**src/rtl/pipe_issue_ctrl_pkg.sv**
```systemverilog
// Shared definitions for the pipeline issue controller.
// ID layout (LSB first): requester index [IDX_W-1:0], generation bit [IDX_W],
// zero padding above. The generation bit separates a reissued transaction
// from a stale completion of that requester's previous one.
package pipe_issue_ctrl_pkg;

  localparam int ADDRESS_WIDTH = 8;
  localparam int ID_WIDTH      = 4;

  function automatic logic [ID_WIDTH-1:0] make_id(input logic gen, input int idx,
                                                  input int idx_w);
    return ID_WIDTH'(idx) | (ID_WIDTH'(gen) << idx_w);
  endfunction

endpackage

```
**src/rtl/pipe_issue_ctrl_rr_arbiter.sv**
```systemverilog
// rr_arbiter: round-robin one-hot grant.
//   req     - request vector (already qualified by the caller)
//   advance - when high and a grant is given, the pointer moves past the winner
//   grant   - one-hot grant, combinational
// The search starts at ptr_q (0 after reset) and wraps from N-1 to 0.
module rr_arbiter #(
  parameter  int N  = 4,
  localparam int PW = (N > 1) ? $clog2(N) : 1
) (
  input  logic         clk,
  input  logic         reset_n,
  input  logic [N-1:0] req,
  input  logic         advance,
  output logic [N-1:0] grant
);

  logic [PW-1:0] ptr_q, ptr_d;

  always_comb begin
    int   k;
    logic found;
    grant = '0;
    ptr_d = ptr_q;
    found = 1'b0;
    k     = 0;
    for (int off = 0; off < N; off++) begin
      k = int'(ptr_q) + off;
      if (k >= N) k = k - N;
      if (!found && req[k]) begin
        grant[k] = 1'b1;
        found    = 1'b1;
        if (advance) ptr_d = (k == N - 1) ? '0 : PW'(k + 1);
      end
    end
  end

  always_ff @(posedge clk or negedge reset_n) begin
    if (!reset_n) ptr_q <= '0;
    else          ptr_q <= ptr_d;
  end

endmodule

```
**src/rtl/pipe_issue_ctrl.sv**
```systemverilog
// pipe_issue_ctrl: issues requests from NUM_REQ requesters into a pipeline
// head, tracks one outstanding transaction per requester, routes completions
// back and turns requester cancels into pipeline flushes.
//   req_valid/req_address/req_ready - requester issue handshake (ready one-hot)
//   cancel                          - per-requester abort of outstanding txn
//   pipe_valid/pipe_address/pipe_id - first pipeline stage, held while pipe_stall
//   pipe_flush/pipe_flush_id        - one flush per cycle
//   done_valid/done_id              - completion from the pipeline tail
//   resp_valid/resp_idx             - completion delivered to a requester
//   busy                            - requester has an outstanding txn
//   stale_cnt                       - saturating count of dropped completions
module pipe_issue_ctrl
  import pipe_issue_ctrl_pkg::*;
#(
  parameter  int NUM_REQ = 4,
  localparam int IDX_W   = $clog2(NUM_REQ)
) (
  input  logic                               clk,
  input  logic                               reset_n,
  input  logic [NUM_REQ-1:0]                 req_valid,
  input  logic [NUM_REQ*ADDRESS_WIDTH-1:0]   req_address,
  output logic [NUM_REQ-1:0]                 req_ready,
  input  logic [NUM_REQ-1:0]                 cancel,
  output logic [ADDRESS_WIDTH-1:0]           pipe_address,
  output logic [ID_WIDTH-1:0]                pipe_id,
  output logic                               pipe_valid,
  input  logic                               pipe_stall,
  output logic                               pipe_flush,
  output logic [ID_WIDTH-1:0]                pipe_flush_id,
  input  logic                               done_valid,
  input  logic [ID_WIDTH-1:0]                done_id,
  output logic                               resp_valid,
  output logic [IDX_W-1:0]                   resp_idx,
  output logic [NUM_REQ-1:0]                 busy,
  output logic [7:0]                         stale_cnt
);

  if (NUM_REQ < 2 || ID_WIDTH < IDX_W + 1) begin : g_cfg_chk
    $error("pipe_issue_ctrl: need NUM_REQ >= 2 and ID_WIDTH >= clog2(NUM_REQ)+1");
  end

  logic [NUM_REQ-1:0]                busy_q, busy_d, gen_q, gen_d, pend_q, pend_d;
  logic                              pipe_valid_q, pipe_valid_d;
  logic [ADDRESS_WIDTH-1:0]          pipe_addr_q, pipe_addr_d;
  logic [ID_WIDTH-1:0]               pipe_id_q, pipe_id_d;
  logic                              flush_q, flush_d;
  logic [ID_WIDTH-1:0]               flush_id_q, flush_id_d;
  logic                              resp_valid_q, resp_valid_d;
  logic [IDX_W-1:0]                  resp_idx_q, resp_idx_d;
  logic [7:0]                        stale_q, stale_d;

  logic [NUM_REQ-1:0][ID_WIDTH-1:0]  cur_id;
  logic [NUM_REQ-1:0]                eligible, arb_req, grant;
  logic [NUM_REQ-1:0]                done_hit, cxl_vec, flush_sel;
  logic                              slot_free;

  // gen_q toggles at grant, so the outstanding txn carries the inverted bit.
  always_comb begin
    for (int i = 0; i < NUM_REQ; i++) cur_id[i] = make_id(~gen_q[i], i, IDX_W);
  end

  // Grants are masked while reset is asserted so req_ready is low immediately.
  assign slot_free = !pipe_valid_q || !pipe_stall;
  assign eligible  = req_valid & ~busy_q & ~cancel;
  assign arb_req   = (slot_free && reset_n) ? eligible : '0;
  assign req_ready = grant;

  rr_arbiter #(.N(NUM_REQ)) u_rr_arbiter (
    .clk     (clk),
    .reset_n (reset_n),
    .req     (arb_req),
    .advance (slot_free),
    .grant   (grant)
  );

  always_comb begin
    busy_d       = busy_q;
    gen_d        = gen_q;
    pend_d       = pend_q;
    pipe_valid_d = pipe_valid_q;
    pipe_addr_d  = pipe_addr_q;
    pipe_id_d    = pipe_id_q;
    flush_d      = 1'b0;
    flush_id_d   = flush_id_q;
    resp_valid_d = 1'b0;
    resp_idx_d   = resp_idx_q;
    stale_d      = stale_q;

    // Completions: match against the live ID of a busy requester.
    for (int i = 0; i < NUM_REQ; i++)
      done_hit[i] = done_valid && busy_q[i] && (done_id == cur_id[i]);
    if (done_valid) begin
      if (|done_hit) begin
        resp_valid_d = 1'b1;
        for (int i = 0; i < NUM_REQ; i++)
          if (done_hit[i]) resp_idx_d = IDX_W'(i);
      end else if (stale_q != 8'hFF) begin
        stale_d = stale_q + 8'd1;
      end
    end
    busy_d = busy_d & ~done_hit;

    // Cancels: new and pending merge; a same-cycle completion wins.
    // Pending requesters stay busy until their flush goes out.
    cxl_vec   = ((cancel & busy_q) | pend_q) & busy_q & ~done_hit;
    flush_sel = cxl_vec & (~cxl_vec + NUM_REQ'(1));
    pend_d    = cxl_vec & ~flush_sel;
    if (|cxl_vec) begin
      flush_d = 1'b1;
      for (int i = 0; i < NUM_REQ; i++)
        if (flush_sel[i]) flush_id_d = cur_id[i];
      busy_d = busy_d & ~flush_sel;
    end

    // Issue slot.
    if (slot_free) begin
      pipe_valid_d = 1'b0;
      for (int i = 0; i < NUM_REQ; i++) begin
        if (grant[i]) begin
          pipe_valid_d = 1'b1;
          pipe_addr_d  = req_address[i*ADDRESS_WIDTH +: ADDRESS_WIDTH];
          pipe_id_d    = make_id(gen_q[i], i, IDX_W);
          busy_d[i]    = 1'b1;
          gen_d[i]     = ~gen_q[i];
        end
      end
    end else begin
      // Held txn whose requester is cancelling never enters the pipeline.
      for (int i = 0; i < NUM_REQ; i++)
        if (cxl_vec[i] && cur_id[i] == pipe_id_q) pipe_valid_d = 1'b0;
    end
  end

  always_ff @(posedge clk or negedge reset_n) begin
    if (!reset_n) begin
      busy_q       <= '0;
      gen_q        <= '0;
      pend_q       <= '0;
      pipe_valid_q <= 1'b0;
      pipe_addr_q  <= '0;
      pipe_id_q    <= '0;
      flush_q      <= 1'b0;
      flush_id_q   <= '0;
      resp_valid_q <= 1'b0;
      resp_idx_q   <= '0;
      stale_q      <= '0;
    end else begin
      busy_q       <= busy_d;
      gen_q        <= gen_d;
      pend_q       <= pend_d;
      pipe_valid_q <= pipe_valid_d;
      pipe_addr_q  <= pipe_addr_d;
      pipe_id_q    <= pipe_id_d;
      flush_q      <= flush_d;
      flush_id_q   <= flush_id_d;
      resp_valid_q <= resp_valid_d;
      resp_idx_q   <= resp_idx_d;
      stale_q      <= stale_d;
    end
  end

  assign pipe_valid    = pipe_valid_q;
  assign pipe_address  = pipe_addr_q;
  assign pipe_id       = pipe_id_q;
  assign pipe_flush    = flush_q;
  assign pipe_flush_id = flush_id_q;
  assign resp_valid    = resp_valid_q;
  assign resp_idx      = resp_idx_q;
  assign busy          = busy_q;
  assign stale_cnt     = stale_q;

endmodule

```
**config.mk**
```make
export PLATFORM = asap7
export DESIGN_NAME = pipe_issue_ctrl
export DESIGN_NICKNAME = d
export VERILOG_FILES = /design/src/rtl/pipe_issue_ctrl_pkg.sv /design/src/rtl/pipe_issue_ctrl_rr_arbiter.sv /design/src/rtl/pipe_issue_ctrl.sv
export SDC_FILE = /design/constraint.sdc
export NUM_CORES = 1
export LEC_CHECK = 0
export ABC_CLOCK_PERIOD_IN_PS = 1195
export BUFFER_PORTS_ARGS = -buffer_cell BUFx2_ASAP7_75t_R
export CAP_MARGIN = 10
export CORE_ASPECT_RATIO = 1.5
export CORE_MARGIN = 0.75
export CORE_UTILIZATION = 45
export CORNER = TC
export CTS_CLUSTER_SIZE = 16
export DETAILED_ROUTE_END_ITERATION = 10
export PLACE_DENSITY = 0.77
export SYNTH_ARGS = -nofsm -noshare
export SYNTH_HDL_FRONTEND = slang
export SYNTH_HIERARCHICAL = 1
export SYNTH_MINIMUM_KEEP_SIZE = 0
export SYNTH_SLANG_ARGS = --single-unit
```
**constraint.sdc**
```tcl
# times in ps, capacitances in fF
create_clock -name clk -period 1195 [get_ports clk]
set_clock_uncertainty 10 [all_clocks]
set_input_delay 239 -clock clk [delete_from_list [all_inputs] [get_ports clk]]
set_output_delay 239 -clock clk [all_outputs]
set_load 1 [all_outputs]
```
* Yosys cells after proc, flatten, opt, wreduce, memory -nomap -nowiden
Cells that the tools add are included.
W data, S select, Z words.
** Word-level totals
- Register bits :: 43
- Input bits :: 48
- Output and inout bits :: 37
- Word-level logic and storage cells :: 194
** Operators by class
- Add/subtract/negate cells :: 13
- $lt $le $gt $ge :: 12
- Equality and inequality tests :: 13
- Mux-type cells :: 78
- Bitwise logic cells :: 23
- Reductions and logical operators :: 40
** Operators with widths (number)
- $eq A32 B3 Y1 const B :: 4
- $ge A32 B1 Y1 const B :: 4
- $lt A32 B4 Y1 const B :: 4
- $mux W32 :: 4
- $ge A32 B4 Y1 const B :: 3
- $sub A32 B4 Y32 const B :: 3
- $mux W4 :: 15
- $and A4 B4 Y4 :: 9
- $mux W2 :: 16
- $mux W8 :: 4
- $mux W1 :: 31
- $logic_and A1 B1 Y1 :: 20
- $not A4 Y4 :: 5
- $eq A3 B4 Y1 :: 4
- $eq A4 B3 Y1 :: 4
- $or A4 B4 Y4 :: 4
- $reduce_and A2 Y1 :: 6
- $reduce_bool A4 Y1 :: 3
- $add A2 B2 Y2 const B :: 4
- $add A8 B1 Y8 const B :: 1
- $bmux W1 S2 :: 4
- $demux W1 S2 :: 4
- $ne A8 B8 Y1 const B :: 1
- $reduce_or A4 Y1 :: 2
- other kinds (10) :: 20

* Longest topological paths before layout
Gate-level depths: netlist (run 1).
- Depth in word-level cells :: 22
- Mapped depth :: 15
- Depth with buffers taken out :: 12

* Hierarchy
Netlist (run 1), hierarchy kept.
** Modules (own cells, without submodules)
- pipe_issue_ctrl :: instances 1, cells an instance 274, area each 35.182 um^2, sequential area each 14.405 um^2
- rr_arbiter :: instances 1, cells an instance 56, area each 5.774 um^2, sequential area each 0.758 um^2

* Worst setup path before layout (run 1)
OpenSTA, ideal clock, no wires.
- Kind :: input to output
- Start :: in pipe_stall
- End :: out req_ready[2]
- Data arrival time :: 454.2 ps
- Data required time :: 946.0 ps
- Path slack :: 491.8 ps
- Stages :: 8
- Path buffers :: 2
- Cells stage by stage :: NAND2x1 > BUFx2 > AND5x1 > BUFx6f > NOR2x1 > AO21x1 > AO22x1 > AND2x2
** On the way
- Word-level cells in the longest chain between the ends :: 17
- Elaborated cells on any way between the ends :: 32
- Those cells by class :: 20 x mux; 3 x bitwise; 9 x reduce/logical
** RTL lines
- start: declaration :: RTL line pipe_issue_ctrl.sv:27 : input logic pipe_stall,
- $logic_not A1 Y1 * :: RTL line pipe_issue_ctrl.sv:63 : assign slot_free = !pipe_valid_q || !pipe_stall;
- $logic_or A1 B1 Y1 * :: RTL line pipe_issue_ctrl.sv:63
- net slot_free :: RTL line pipe_issue_ctrl.sv:55 : logic slot_free;
- $logic_and A1 B1 Y1 * :: RTL line pipe_issue_ctrl.sv:65 : assign arb_req = (slot_free && reset_n) ? eligible : '0;
- $mux W4 * :: RTL line pipe_issue_ctrl.sv:65
- net arb_req[0] :: RTL line pipe_issue_ctrl.sv:53 : logic [NUM_REQ-1:0] eligible, arb_req, grant;
- $bmux W1 S2 :: RTL line pipe_issue_ctrl_rr_arbiter.sv:29 : if (!found && req[k]) begin
- $mux W1 (not written as such) (2 in series) :: RTL line pipe_issue_ctrl_rr_arbiter.sv:29
- (+2 left out)
- $logic_and A1 B1 Y1 :: RTL line pipe_issue_ctrl_rr_arbiter.sv:29
- $mux W1 :: RTL line pipe_issue_ctrl_rr_arbiter.sv:29
- $logic_not A1 Y1 :: RTL line pipe_issue_ctrl_rr_arbiter.sv:29
- $logic_and A1 B1 Y1 :: RTL line pipe_issue_ctrl_rr_arbiter.sv:29
- $mux W1 :: RTL line pipe_issue_ctrl_rr_arbiter.sv:29
- $logic_not A1 Y1 :: RTL line pipe_issue_ctrl_rr_arbiter.sv:29
- $logic_and A1 B1 Y1 :: RTL line pipe_issue_ctrl_rr_arbiter.sv:29
- $mux W4 * :: RTL line pipe_issue_ctrl_rr_arbiter.sv:29
- end: declaration :: RTL line pipe_issue_ctrl.sv:22 : output logic [NUM_REQ-1:0] req_ready,
The timed path passes the listed nets; every way through them passes the cells marked *. The select of a mux whose other input is x is not followed.

* Worst setup path in the final report (run 1)
- Start :: in reset_n
- End :: out req_ready[1]
** On the way
- Word-level cells in the longest chain between the ends :: 15
- Elaborated cells on any way between the ends :: 30
- Those cells by class :: 20 x mux; 3 x bitwise; 7 x reduce/logical
** RTL lines
- start: declaration :: RTL line pipe_issue_ctrl.sv:19 : input logic reset_n,
- $logic_and A1 B1 Y1 * :: RTL line pipe_issue_ctrl.sv:65
- $mux W4 * :: RTL line pipe_issue_ctrl.sv:65
- net arb_req[0] :: RTL line pipe_issue_ctrl.sv:53
- $bmux W1 S2 :: RTL line pipe_issue_ctrl_rr_arbiter.sv:29
- $mux W1 (not written as such) (2 in series) :: RTL line pipe_issue_ctrl_rr_arbiter.sv:29
- $mux W1 :: RTL line pipe_issue_ctrl_rr_arbiter.sv:29
- $logic_not A1 Y1 :: RTL line pipe_issue_ctrl_rr_arbiter.sv:29
- $logic_and A1 B1 Y1 :: RTL line pipe_issue_ctrl_rr_arbiter.sv:29
- $mux W1 :: RTL line pipe_issue_ctrl_rr_arbiter.sv:29
- $logic_not A1 Y1 :: RTL line pipe_issue_ctrl_rr_arbiter.sv:29
- $logic_and A1 B1 Y1 :: RTL line pipe_issue_ctrl_rr_arbiter.sv:29
- $mux W1 :: RTL line pipe_issue_ctrl_rr_arbiter.sv:29
- $logic_not A1 Y1 :: RTL line pipe_issue_ctrl_rr_arbiter.sv:29
- $logic_and A1 B1 Y1 :: RTL line pipe_issue_ctrl_rr_arbiter.sv:29
- $mux W4 * :: RTL line pipe_issue_ctrl_rr_arbiter.sv:29
Marked as above.

==> impl_metrics.ini, run 1 <==
[status]
status = completed

[cts]
clk_pin_slew_ps = 27
post_cts_hold_buffer_count = 0
tritoncts_clock_tree = built
insertion_delay_ps = 59
cts_buffers = 5
post_cts.repair.setup_buffers = 0
cts_buffer_depth = 2
cts_resized = 0
htree_num_levels = 2
root_buffer = BUFx4
tritoncts_num_sinks = 40

[global_route]
globalRoute.totalOverflow = 0
maximum_number_of_pins_on_one_net_before_global_route_repair = 45
grt_pass1_wl_um = 1450
grt_pass1_vias = 3195
grt_usage_pct = 8.95

[timing]
max_slew.worst_pin.slew_ps = 204
final_period_minus_worst_setup_slack_ps = 829
fmaxAchievable_mhz = 1210
min_period_over_period_pct = 69.4
hold_slack_ps = 46.4
setup_viol = 0
timing_max_transition_violations_final = 0
rsz0062_at_grt = no
setup_total_negative_slack_ps = 0
timing.slew.headroom_pct = 36.2
endpoints_failing_hold = 0

[worst_hold_path]
worst_hold_path_type = reg2reg
min_path_cells = 1

[floorplanning]
design.portCount = 85
die_height_um = 13.2
design.die.area_sq_um = 122
dieWidth_um = 9.29
fp-row-count = 43
initial_core_util_pct = 45.4
coreArea_sq_um = 90.3

[placement]
dp_hpwl_um = 697
buffer_ports.inserted = 82
place.gp.congestion = 0.552
dpl_cell_area_sq_um = 49.9

[final_layout]
combined_area_of_the_multi_input_logic_cells_sq_um = 21.1
layout.area.seq_sq_um = 15.2
fillers = 526
final_design_area_no_fill_sq_um = 50.8
fin_nets = 492
post-route-util_pct = 56.2
antenna_cells_inserted = 0
area_delta_synth_final_pct = 23.9
layout_cell_share_with_drive_strength_beyond_1_pct = 34.8

[critical_path]
critical-path-max-stage-delay_ps = 96
timing.critical_path.to_type = output port
cp.required_ps = 946
critPathKind = in2out
r2r.worst_path.cells = 12
critical_path.startpoint_type = input pin
worst_path_buffer_plus_inverter_count = 2
critical-path-top-delay-family = simple AND/OR/NAND/NOR gates
worstPathArrival_ps = 580
worst-path-max-fanout = 44
timing.critical_path.cells = BUFx2 > AND5x1 > NOR2x1 > OA21x2 > OA21x2 > BUFx2
worstSetupPathDepth = 6
crit_slowest_cell = AND5x1

[synthesis]
dominantRegCellSynth = DFFASRHQNx1
postSynthRegisterBits = 40
synth_area_leader_cell = DFFASRHQNx1
synthesized_area_fraction_occupied_by_ao_oa_aoi_and_oai_cells_pct = 19.3
synth_simple_gate_area_share_pct = 25.3
synth.avg_cell_area_sq_um = 0.124
main_combinational_cell_family_by_area_after_synthesis = simple AND/OR/NAND/NOR gates
yosys_warnings = 33
synth.most_common_cell = INVx1
synth_area_sq_um = 41.0
yosys.area_share.adder_pct = 0
synth_xor_area_share_pct = 6.84
synth_sequential_area_ratio_pct = 37.0
synth.top_cell.area_share_pct = 37.0
syn_inst = 330
post_synth_num_cell_types = 34
post_synth_most_frequent_cells = 71 x INVx1, 40 x DFFASRHQNx1, 23 x OA211x2
yosys-top-cells-area = DFFASRHQNx1 37%, INVx1 7.6%, OA211x2 6.6%
synth_async_sr_flop_share_pct = 100

[pwr]
worst_ir_drop_vdd_v = 0.00134
leakagePower_uw = 0.0350
power-per-cell-area_nw_per_um2 = 4330
fin_total_pwr_uw = 220

[detailed_routing]
routed_wl_um = 884
m3_length_um = 480
m4WireLength_um = 92
first_pass_iters = 4
detail_route.iter0.violations = 78
wire_length_on_m2_um = 277
routedWlPerCell_um = 1.66
dr_total_vias = 3374
via_per_inst = 6.35
remaining_drc_errors = 0
ant_nets = 0

[job]
maxCapViolations = 0
## metrics by stage
stage | setup WS (ps) | instances
final | 366 | 531
after floorplan | 492 | 369
after detailed placement | 376 | 523
after global routing | 355 | 531
after global placement | 381 | 523
after CTS | 375 | 531
## cell families after synthesis
logic type      count (synthesis)
xor+xnor                       17
buf+inv                        88
flops                          40
other cells                     3
compound gates                 72
simple gates                  110
## power by group
| part | total [uW] | switching, uW | internal, uW |
|---|---|---|---|
| Clock | 26.0 | 14.1 | 11.8 |
| Sequential | 85.1 | 21.1 | 64.0 |
| Combinational | 109 | 50.7 | 57.8 |
| Total | 220 | 85.9 | 134 |
## placed cells by master (no fill, tap or decap), types with 3 or more instances in the layout
| cell | instances |
|---|---|
| AND2x2 | 12 |
| AND3x1 | 9 |
| AND4x1 | 7 |
| AND5x1 | 6 |
| AO21x1 | 16 |
| AO32x1 | 4 |
| AOI21x1 | 14 |
| BUFx2 | 82 |
| BUFx4 | 5 |
| DFFASRHQNx1 | 40 |
| INVx1 | 71 |
| NAND2x1 | 22 |
| NOR2x1 | 17 |
| OA211x2 | 23 |
| OA21x2 | 9 |
| OR2x2 | 4 |
| OR3x1 | 20 |
| OR4x1 | 3 |
| OR5x1 | 7 |
| TIEHIx1 | 40 |
| XNOR2x1 | 5 |
| XNOR2x2 | 7 |
| XOR2x2 | 5 |
## state kept, by name, indices dropped and copies added, names as in the netlist
register,cells
pipe_address,8
stale_cnt,8
busy,4
gen_q,4
pend_q,3
pipe_flush_id,3
pipe_id,3
resp_idx,2
u_rr_arbiter/ptr_q,2
pipe_flush,1
pipe_valid,1
resp_valid,1
## routing by layer
layer	part of all wire, %	GRT usage (%)	vias up
M7	0	0	-
M6	0	0	0
M5	3.6	3.02	0
M4	10	2.53	46
M3	54	20.2	247
M2	31	17.5	1807
M1	-	-	1274
## path summary, 6_finish.rpt
path | endpoint | startpoint | slack [ps]
max in group asynchronous | resp_idx[0] | reset_n | 926
min in group asynchronous | pipe_address[3] | reset_n | 197
setup / recovery | req_ready[1] | reset_n | 366
hold / removal | pipe_address[6] | pipe_address[6] | 46
setup reg to reg | pipe_address[5] | pipe_valid | 643
hold reg to reg | pipe_address[6] | pipe_address[6] | 46
## final cells by class
cell class | count | share of cell area, %
Timing Repair Buffer | 82 | 11.8
Tie cell | 42 | 3.62
Clock buffer | 6 | 1.41
Tap cell | 86 | 4.94
Inverter | 74 | 6.52
Clock inverter | 2 | 0.316
Sequential cell | 40 | 29.9
Multi-Input combinational cell | 199 | 41.5
(Power assumes the default switching activity.)
==> inputs of run 2 (changes only) <==
--- a/config.mk
+++ b/config.mk
@@ -5,7 +5,7 @@
 export SDC_FILE = /design/constraint.sdc
 export NUM_CORES = 1
 export LEC_CHECK = 0
-export ABC_CLOCK_PERIOD_IN_PS = 1195
+export ABC_CLOCK_PERIOD_IN_PS = 720
 export BUFFER_PORTS_ARGS = -buffer_cell BUFx2_ASAP7_75t_R
 export CAP_MARGIN = 10
 export CORE_ASPECT_RATIO = 1.5
@@ -14,7 +14,7 @@
 export CORNER = TC
 export CTS_CLUSTER_SIZE = 16
 export DETAILED_ROUTE_END_ITERATION = 10
-export PLACE_DENSITY = 0.77
+export PLACE_DENSITY = 0.79
 export SYNTH_ARGS = -nofsm -noshare
 export SYNTH_HDL_FRONTEND = slang
 export SYNTH_HIERARCHICAL = 1
==> constraint.sdc (replaced) <==
# times in ps, capacitances in fF
create_clock -name clk -period 720 [get_ports clk]
set_clock_uncertainty 10 [all_clocks]
set_input_delay 144 -clock clk [delete_from_list [all_inputs] [get_ports clk]]
set_output_delay 144 -clock clk [all_outputs]
set_load 1 [all_outputs]
==> impl_metrics.ini, run 2 (synthesis gave the netlist of run 1 again) <==
[critical_path]
timing.critical_path.to_type = output port
critPathKind = in2out
critical_path.startpoint_type = input pin
worstPathArrival_ps = 446
worst-path-max-fanout = 15
cp.required_ps = 566

[status]
status = completed

[cts]
clk_pin_slew_ps = 23
cts_buffers = 5
post_cts.repair.setup_buffers = 0
insertion_delay_ps = 57
cts_resized = 0
htree_num_levels = 2
tritoncts_clock_tree = built
root_buffer = BUFx4
tritoncts_num_sinks = 40
post_cts_hold_buffer_count = 0
cts_buffer_depth = 2

[detailed_routing]
remaining_drc_errors = 0
dr_total_vias = 3437
detail_route.iter0.violations = 75
ant_nets = 0
routedWlPerCell_um = 1.71
routed_wl_um = 912
first_pass_iters = 3
via_per_inst = 6.45

[timing]
endpoints_failing_hold = 0
rsz0062_at_grt = no
min_period_over_period_pct = 83.3
timing_max_transition_violations_final = 0
setup_viol = 0
fmaxAchievable_mhz = 1670
final_period_minus_worst_setup_slack_ps = 600
max_slew.worst_pin.slew_ps = 142
timing.slew.headroom_pct = 55.6
setup_total_negative_slack_ps = 0

[floorplanning]
dieWidth_um = 9.29
die_height_um = 13.2
coreArea_sq_um = 90.3
design.portCount = 85
fp-row-count = 43
design.die.area_sq_um = 122
initial_core_util_pct = 45.4

[final_layout]
most_common_cell_after_layout_fill_and_taps_aside = BUFx2
post_route_non_filler_standard_cell_count = 533
layout_cell_share_with_drive_strength_beyond_1_pct = 35.1
fin_nets = 494
final_design_area_no_fill_sq_um = 50.9
area_delta_synth_final_pct = 24.3
antenna_cells_inserted = 0
fillers = 463
most_used_cells_in_the_layout_excluding_fill_and_tap_cells = 83 x BUFx2, 71 x INVx1, 40 x DFFASRHQNx1, 40 x TIEHIx1, 23 x OA211x2

[placement]
dpl_cell_area_sq_um = 50.1
dp_hpwl_um = 723
number_of_placed_instances_taps_included = 525
buffer_ports.inserted = 82
place.gp.congestion = 0.558

[pwr]
leakagePower_uw = 0.0352
worst_ir_drop_vdd_v = 0.00235
power-per-cell-area_nw_per_um2 = 7150

[global_route]
grt_usage_pct = 9.20
grt_pass1_wl_um = 1490
globalRoute.totalOverflow = 0
grt_pass1_vias = 3257
maximum_number_of_pins_on_one_net_before_global_route_repair = 30

[worst_hold_path]
worst_hold_path_type = reg2reg

[job]
maxCapViolations = 0
run 2: routing by layer:
metal  vias to the layer above  share of wire, %  global-route usage (%)  routed length (um)
M5                           0               2.9                    2.48                  26
M3                         266                53                    20.9                 487
M6                           0                 0                       0                   0
M7                           -                 0                       0                   0
M4                          44                11                    2.66                 102
M1                        1280                 -                       -                   -
M2                        1847                32                    18.3                 295
run 2: final timing paths:
path	slack, ps	start	cells past startpoint	endpoint
max	120	pipe_stall	8	req_ready[3]
min	47	pipe_address[5]	1	pipe_address[5]
max reg2reg	193	pipe_valid	12	pipe_address[2]
min reg2reg	47	pipe_address[5]	1	pipe_address[5]
max in group asynchronous	535	reset_n	2	stale_cnt[3]
min in group asynchronous	80	reset_n	1	gen_q[0]
run 2: critical path, stage by stage:
cell	delay (ps)
BUFx2	19
NAND2x1	39
BUFx3	40
AND5x1	61
OR2x2	31
AO221x1	27
INVx1	42
BUFx2	39
run 2: power by group:
| group | total, uW | internal (uW) | switching, uW |
|---|---|---|---|
| Combinational | 181 | 96.6 | 84.3 |
| Clock | 41.5 | 19.2 | 22.3 |
| Sequential | 141 | 106 | 35.3 |
| Total | 364 | 222 | 142 |
run 2: area by class of cell:
cell class	instances	area [sq um]	share of cell area [%]
clock buffer	7	0.758	1.49
clock inverter	1	0.0875	0.172
inverter	74	3.31	6.50
multi-input combinational	199	21.1	41.4
sequential	40	15.2	29.8
tap	86	2.51	4.93
tie	42	1.84	3.61
timing repair buffer	84	6.15	12.1
run 2: stage by stage:
stage | hold WS [ps] | setup slack, ps | total power [uW] | util [%]
after floorplan | 46.0 | 161 | 277 | -
after global placement | 47.8 | 122 | 321 | 55.4
after detailed placement | 48.4 | 110 | 324 | 55.4
after CTS | 47.4 | 123 | 365 | 56.4
after global routing | 48.5 | 111 | 378 | 56.4
final | 47.0 | 120 | 364 | 56.4
==> inputs of run 3 (changes only) <==
--- a/config.mk
+++ b/config.mk
@@ -5,7 +5,7 @@
 export SDC_FILE = /design/constraint.sdc
 export NUM_CORES = 1
 export LEC_CHECK = 0
-export ABC_CLOCK_PERIOD_IN_PS = 720
+export ABC_CLOCK_PERIOD_IN_PS = 610
 export BUFFER_PORTS_ARGS = -buffer_cell BUFx2_ASAP7_75t_R
 export CAP_MARGIN = 10
 export CORE_ASPECT_RATIO = 1.5
@@ -14,7 +14,7 @@
 export CORNER = TC
 export CTS_CLUSTER_SIZE = 16
 export DETAILED_ROUTE_END_ITERATION = 10
-export PLACE_DENSITY = 0.79
+export PLACE_DENSITY = 0.77
 export SYNTH_ARGS = -nofsm -noshare
 export SYNTH_HDL_FRONTEND = slang
 export SYNTH_HIERARCHICAL = 1
==> constraint.sdc (replaced) <==
# times in ps, capacitances in fF
create_clock -name clk -period 610 [get_ports clk]
set_clock_uncertainty 10 [all_clocks]
set_input_delay 122 -clock clk [delete_from_list [all_inputs] [get_ports clk]]
set_output_delay 122 -clock clk [all_outputs]
set_load 1 [all_outputs]
==> impl_metrics.ini, run 3 (synthesis gave the netlist of run 1 again) <==
[status]
status = completed

[placement]
number_of_placed_instances_taps_included = 528
buffer_ports.inserted = 82
detailedPlace.worstSlack_ps = 52.3
dp_hpwl_um = 718
place.gp.congestion = 0.564

[detailed_routing]
ant_nets = 0
via_per_inst = 6.35
dr_total_vias = 3401
remaining_drc_errors = 0
topRoutingLayerUsed = M5
m3_length_um = 485
routed_wl_um = 902
first_pass_iters = 3
wire_length_on_m2_um = 302
routedWlPerCell_um = 1.68
detail_route.iter0.violations = 65
m4WireLength_um = 85

[floorplanning]
fp-row-count = 43
coreArea_sq_um = 90.3
design.portCount = 85
initial_core_util_pct = 45.4
die_height_um = 13.2
dieWidth_um = 9.29
design.die.area_sq_um = 122

[timing]
setup_viol = 0
rsz0062_at_grt = no
endpoints_failing_hold = 0
setup_total_negative_slack_ps = 0
timing_max_transition_violations_final = 0
min_period_over_period_pct = 89.9
hold_slack_ps = 47.3
postLayoutSetupSlackWorst_ps = 61.7
fmaxAchievable_mhz = 1820
max_slew.worst_pin.slew_ps = 125
timing.slew.headroom_pct = 61.0
final_period_minus_worst_setup_slack_ps = 548

[critical_path]
critPathKind = in2out
critical-path-max-stage-delay_ps = 83
crit_slowest_cell = AND5x1
critical_path.startpoint_type = input pin
timing.critical_path.cells = BUFx2 > NAND2x1 > AND5x1 > NOR2x1 > OA21x2 > OA21x2 > BUFx2
worst-path-max-fanout = 22
worstPathArrival_ps = 416
cp.required_ps = 478
timing.critical_path.to_type = output port

[pwr]
leakagePower_uw = 0.0357
switching_power_uw = 167
internal_power_uw = 264
p_clk_share_pct = 11.8
relative_contribution_of_sequential_cells_to_total_power_pct = 38.6
power-per-cell-area_nw_per_um2 = 8440
worst_ir_drop_vdd_v = 0.00219
power.share.switching_pct = 38.8
fin_total_pwr_uw = 432
comb_power_share_pct = 49.6

[cts]
cts_buffer_depth = 2
htree_num_levels = 2
cts_resized = 0
post_cts_hold_buffer_count = 0
cts_buffers = 5
post_cts.repair.setup_buffers = 0
tritoncts_num_sinks = 40
tritoncts_clock_tree = built
root_buffer = BUFx4
insertion_delay_ps = 57
clk_pin_slew_ps = 26

[global_route]
grt_pass1_vias = 3214
grt_usage_pct = 9.09
globalRoute.totalOverflow = 0
grt_pass1_wl_um = 1460
maximum_number_of_pins_on_one_net_before_global_route_repair = 30

[final_layout]
combined_area_of_the_multi_input_logic_cells_sq_um = 21.1
area_delta_synth_final_pct = 25.0
layout_cell_share_with_drive_strength_beyond_1_pct = 35.6
layout.area.seq_sq_um = 15.2
fin_nets = 497
post_route_non_filler_standard_cell_count = 536
most_common_cell_after_layout_fill_and_taps_aside = BUFx2
fillers = 501
antenna_cells_inserted = 0
most_used_cells_in_the_layout_excluding_fill_and_tap_cells = 83 x BUFx2, 71 x INVx1, 40 x DFFASRHQNx1, 40 x TIEHIx1, 23 x OA211x2

[job]
maxCapViolations = 0

[worst_hold_path]
worst_hold_path_type = reg2reg
[run 3: power groups by stage]
| stage | Clock (uW) | Sequential, uW | Combinational, uW |
|---|---|---|---|
| final | 50.8 | 167 | 214 |
| after global routing | 53.8 | 169 | 225 |
| after CTS | 51.4 | 167 | 215 |
| after detailed placement | 0 | 169 | 214 |
| after global placement | 0 | 169 | 212 |
| after floorplan | 0 | 157 | 170 |
[run 3: layout make-up]
| cell class | instances | area share (%) |
|---|---|---|
| Sequential cell | 40 | 29.6 |
| Timing Repair Buffer | 87 | 12.5 |
| Tap cell | 86 | 4.90 |
| Clock buffer | 7 | 1.54 |
| Multi-Input combinational cell | 199 | 41.2 |
| Inverter | 74 | 6.47 |
| Clock inverter | 1 | 0.142 |
| Tie cell | 42 | 3.59 |
[run 3: routing by layer]
metal / up-vias / global-route usage, %
M1: 1286 / -
M2: 1852 / 18.0
M3: 225 / 20.2
M4: 38 / 2.79
M5: 0 / 2.92
M6: 0 / 0
M7: - / 0
[run 3: critical path: cells and delay by family]
| family | cells | cell delay (ps) |
|---|---|---|
| buffers and inverters | 2 | 56 |
| AOI/OAI and AO/OA | 2 | 75 |
| and+or+nand+nor | 3 | 154 |
[run 3: final timing paths]
check                           startpoint               to  slack, ps  depth (start not counted)
max in group asynchronous          reset_n     stale_cnt[5]        447                          2
min                        pipe_address[2]  pipe_address[2]         47                          1
max                             pipe_stall     req_ready[1]         62                          7
min in group asynchronous          reset_n          busy[2]         57                          1
min reg2reg                pipe_address[2]  pipe_address[2]         47                          1
max reg2reg                     pipe_valid  pipe_address[5]        116                         13
[run 3: per-stage QoR]
stage	area, sq um	utilization (%)
floorplan	42.7	-
detailed placement	50.3	55.7
CTS	51.2	56.7
global route	51.2	56.7
finish	51.2	56.7
global placement	50.3	55.7
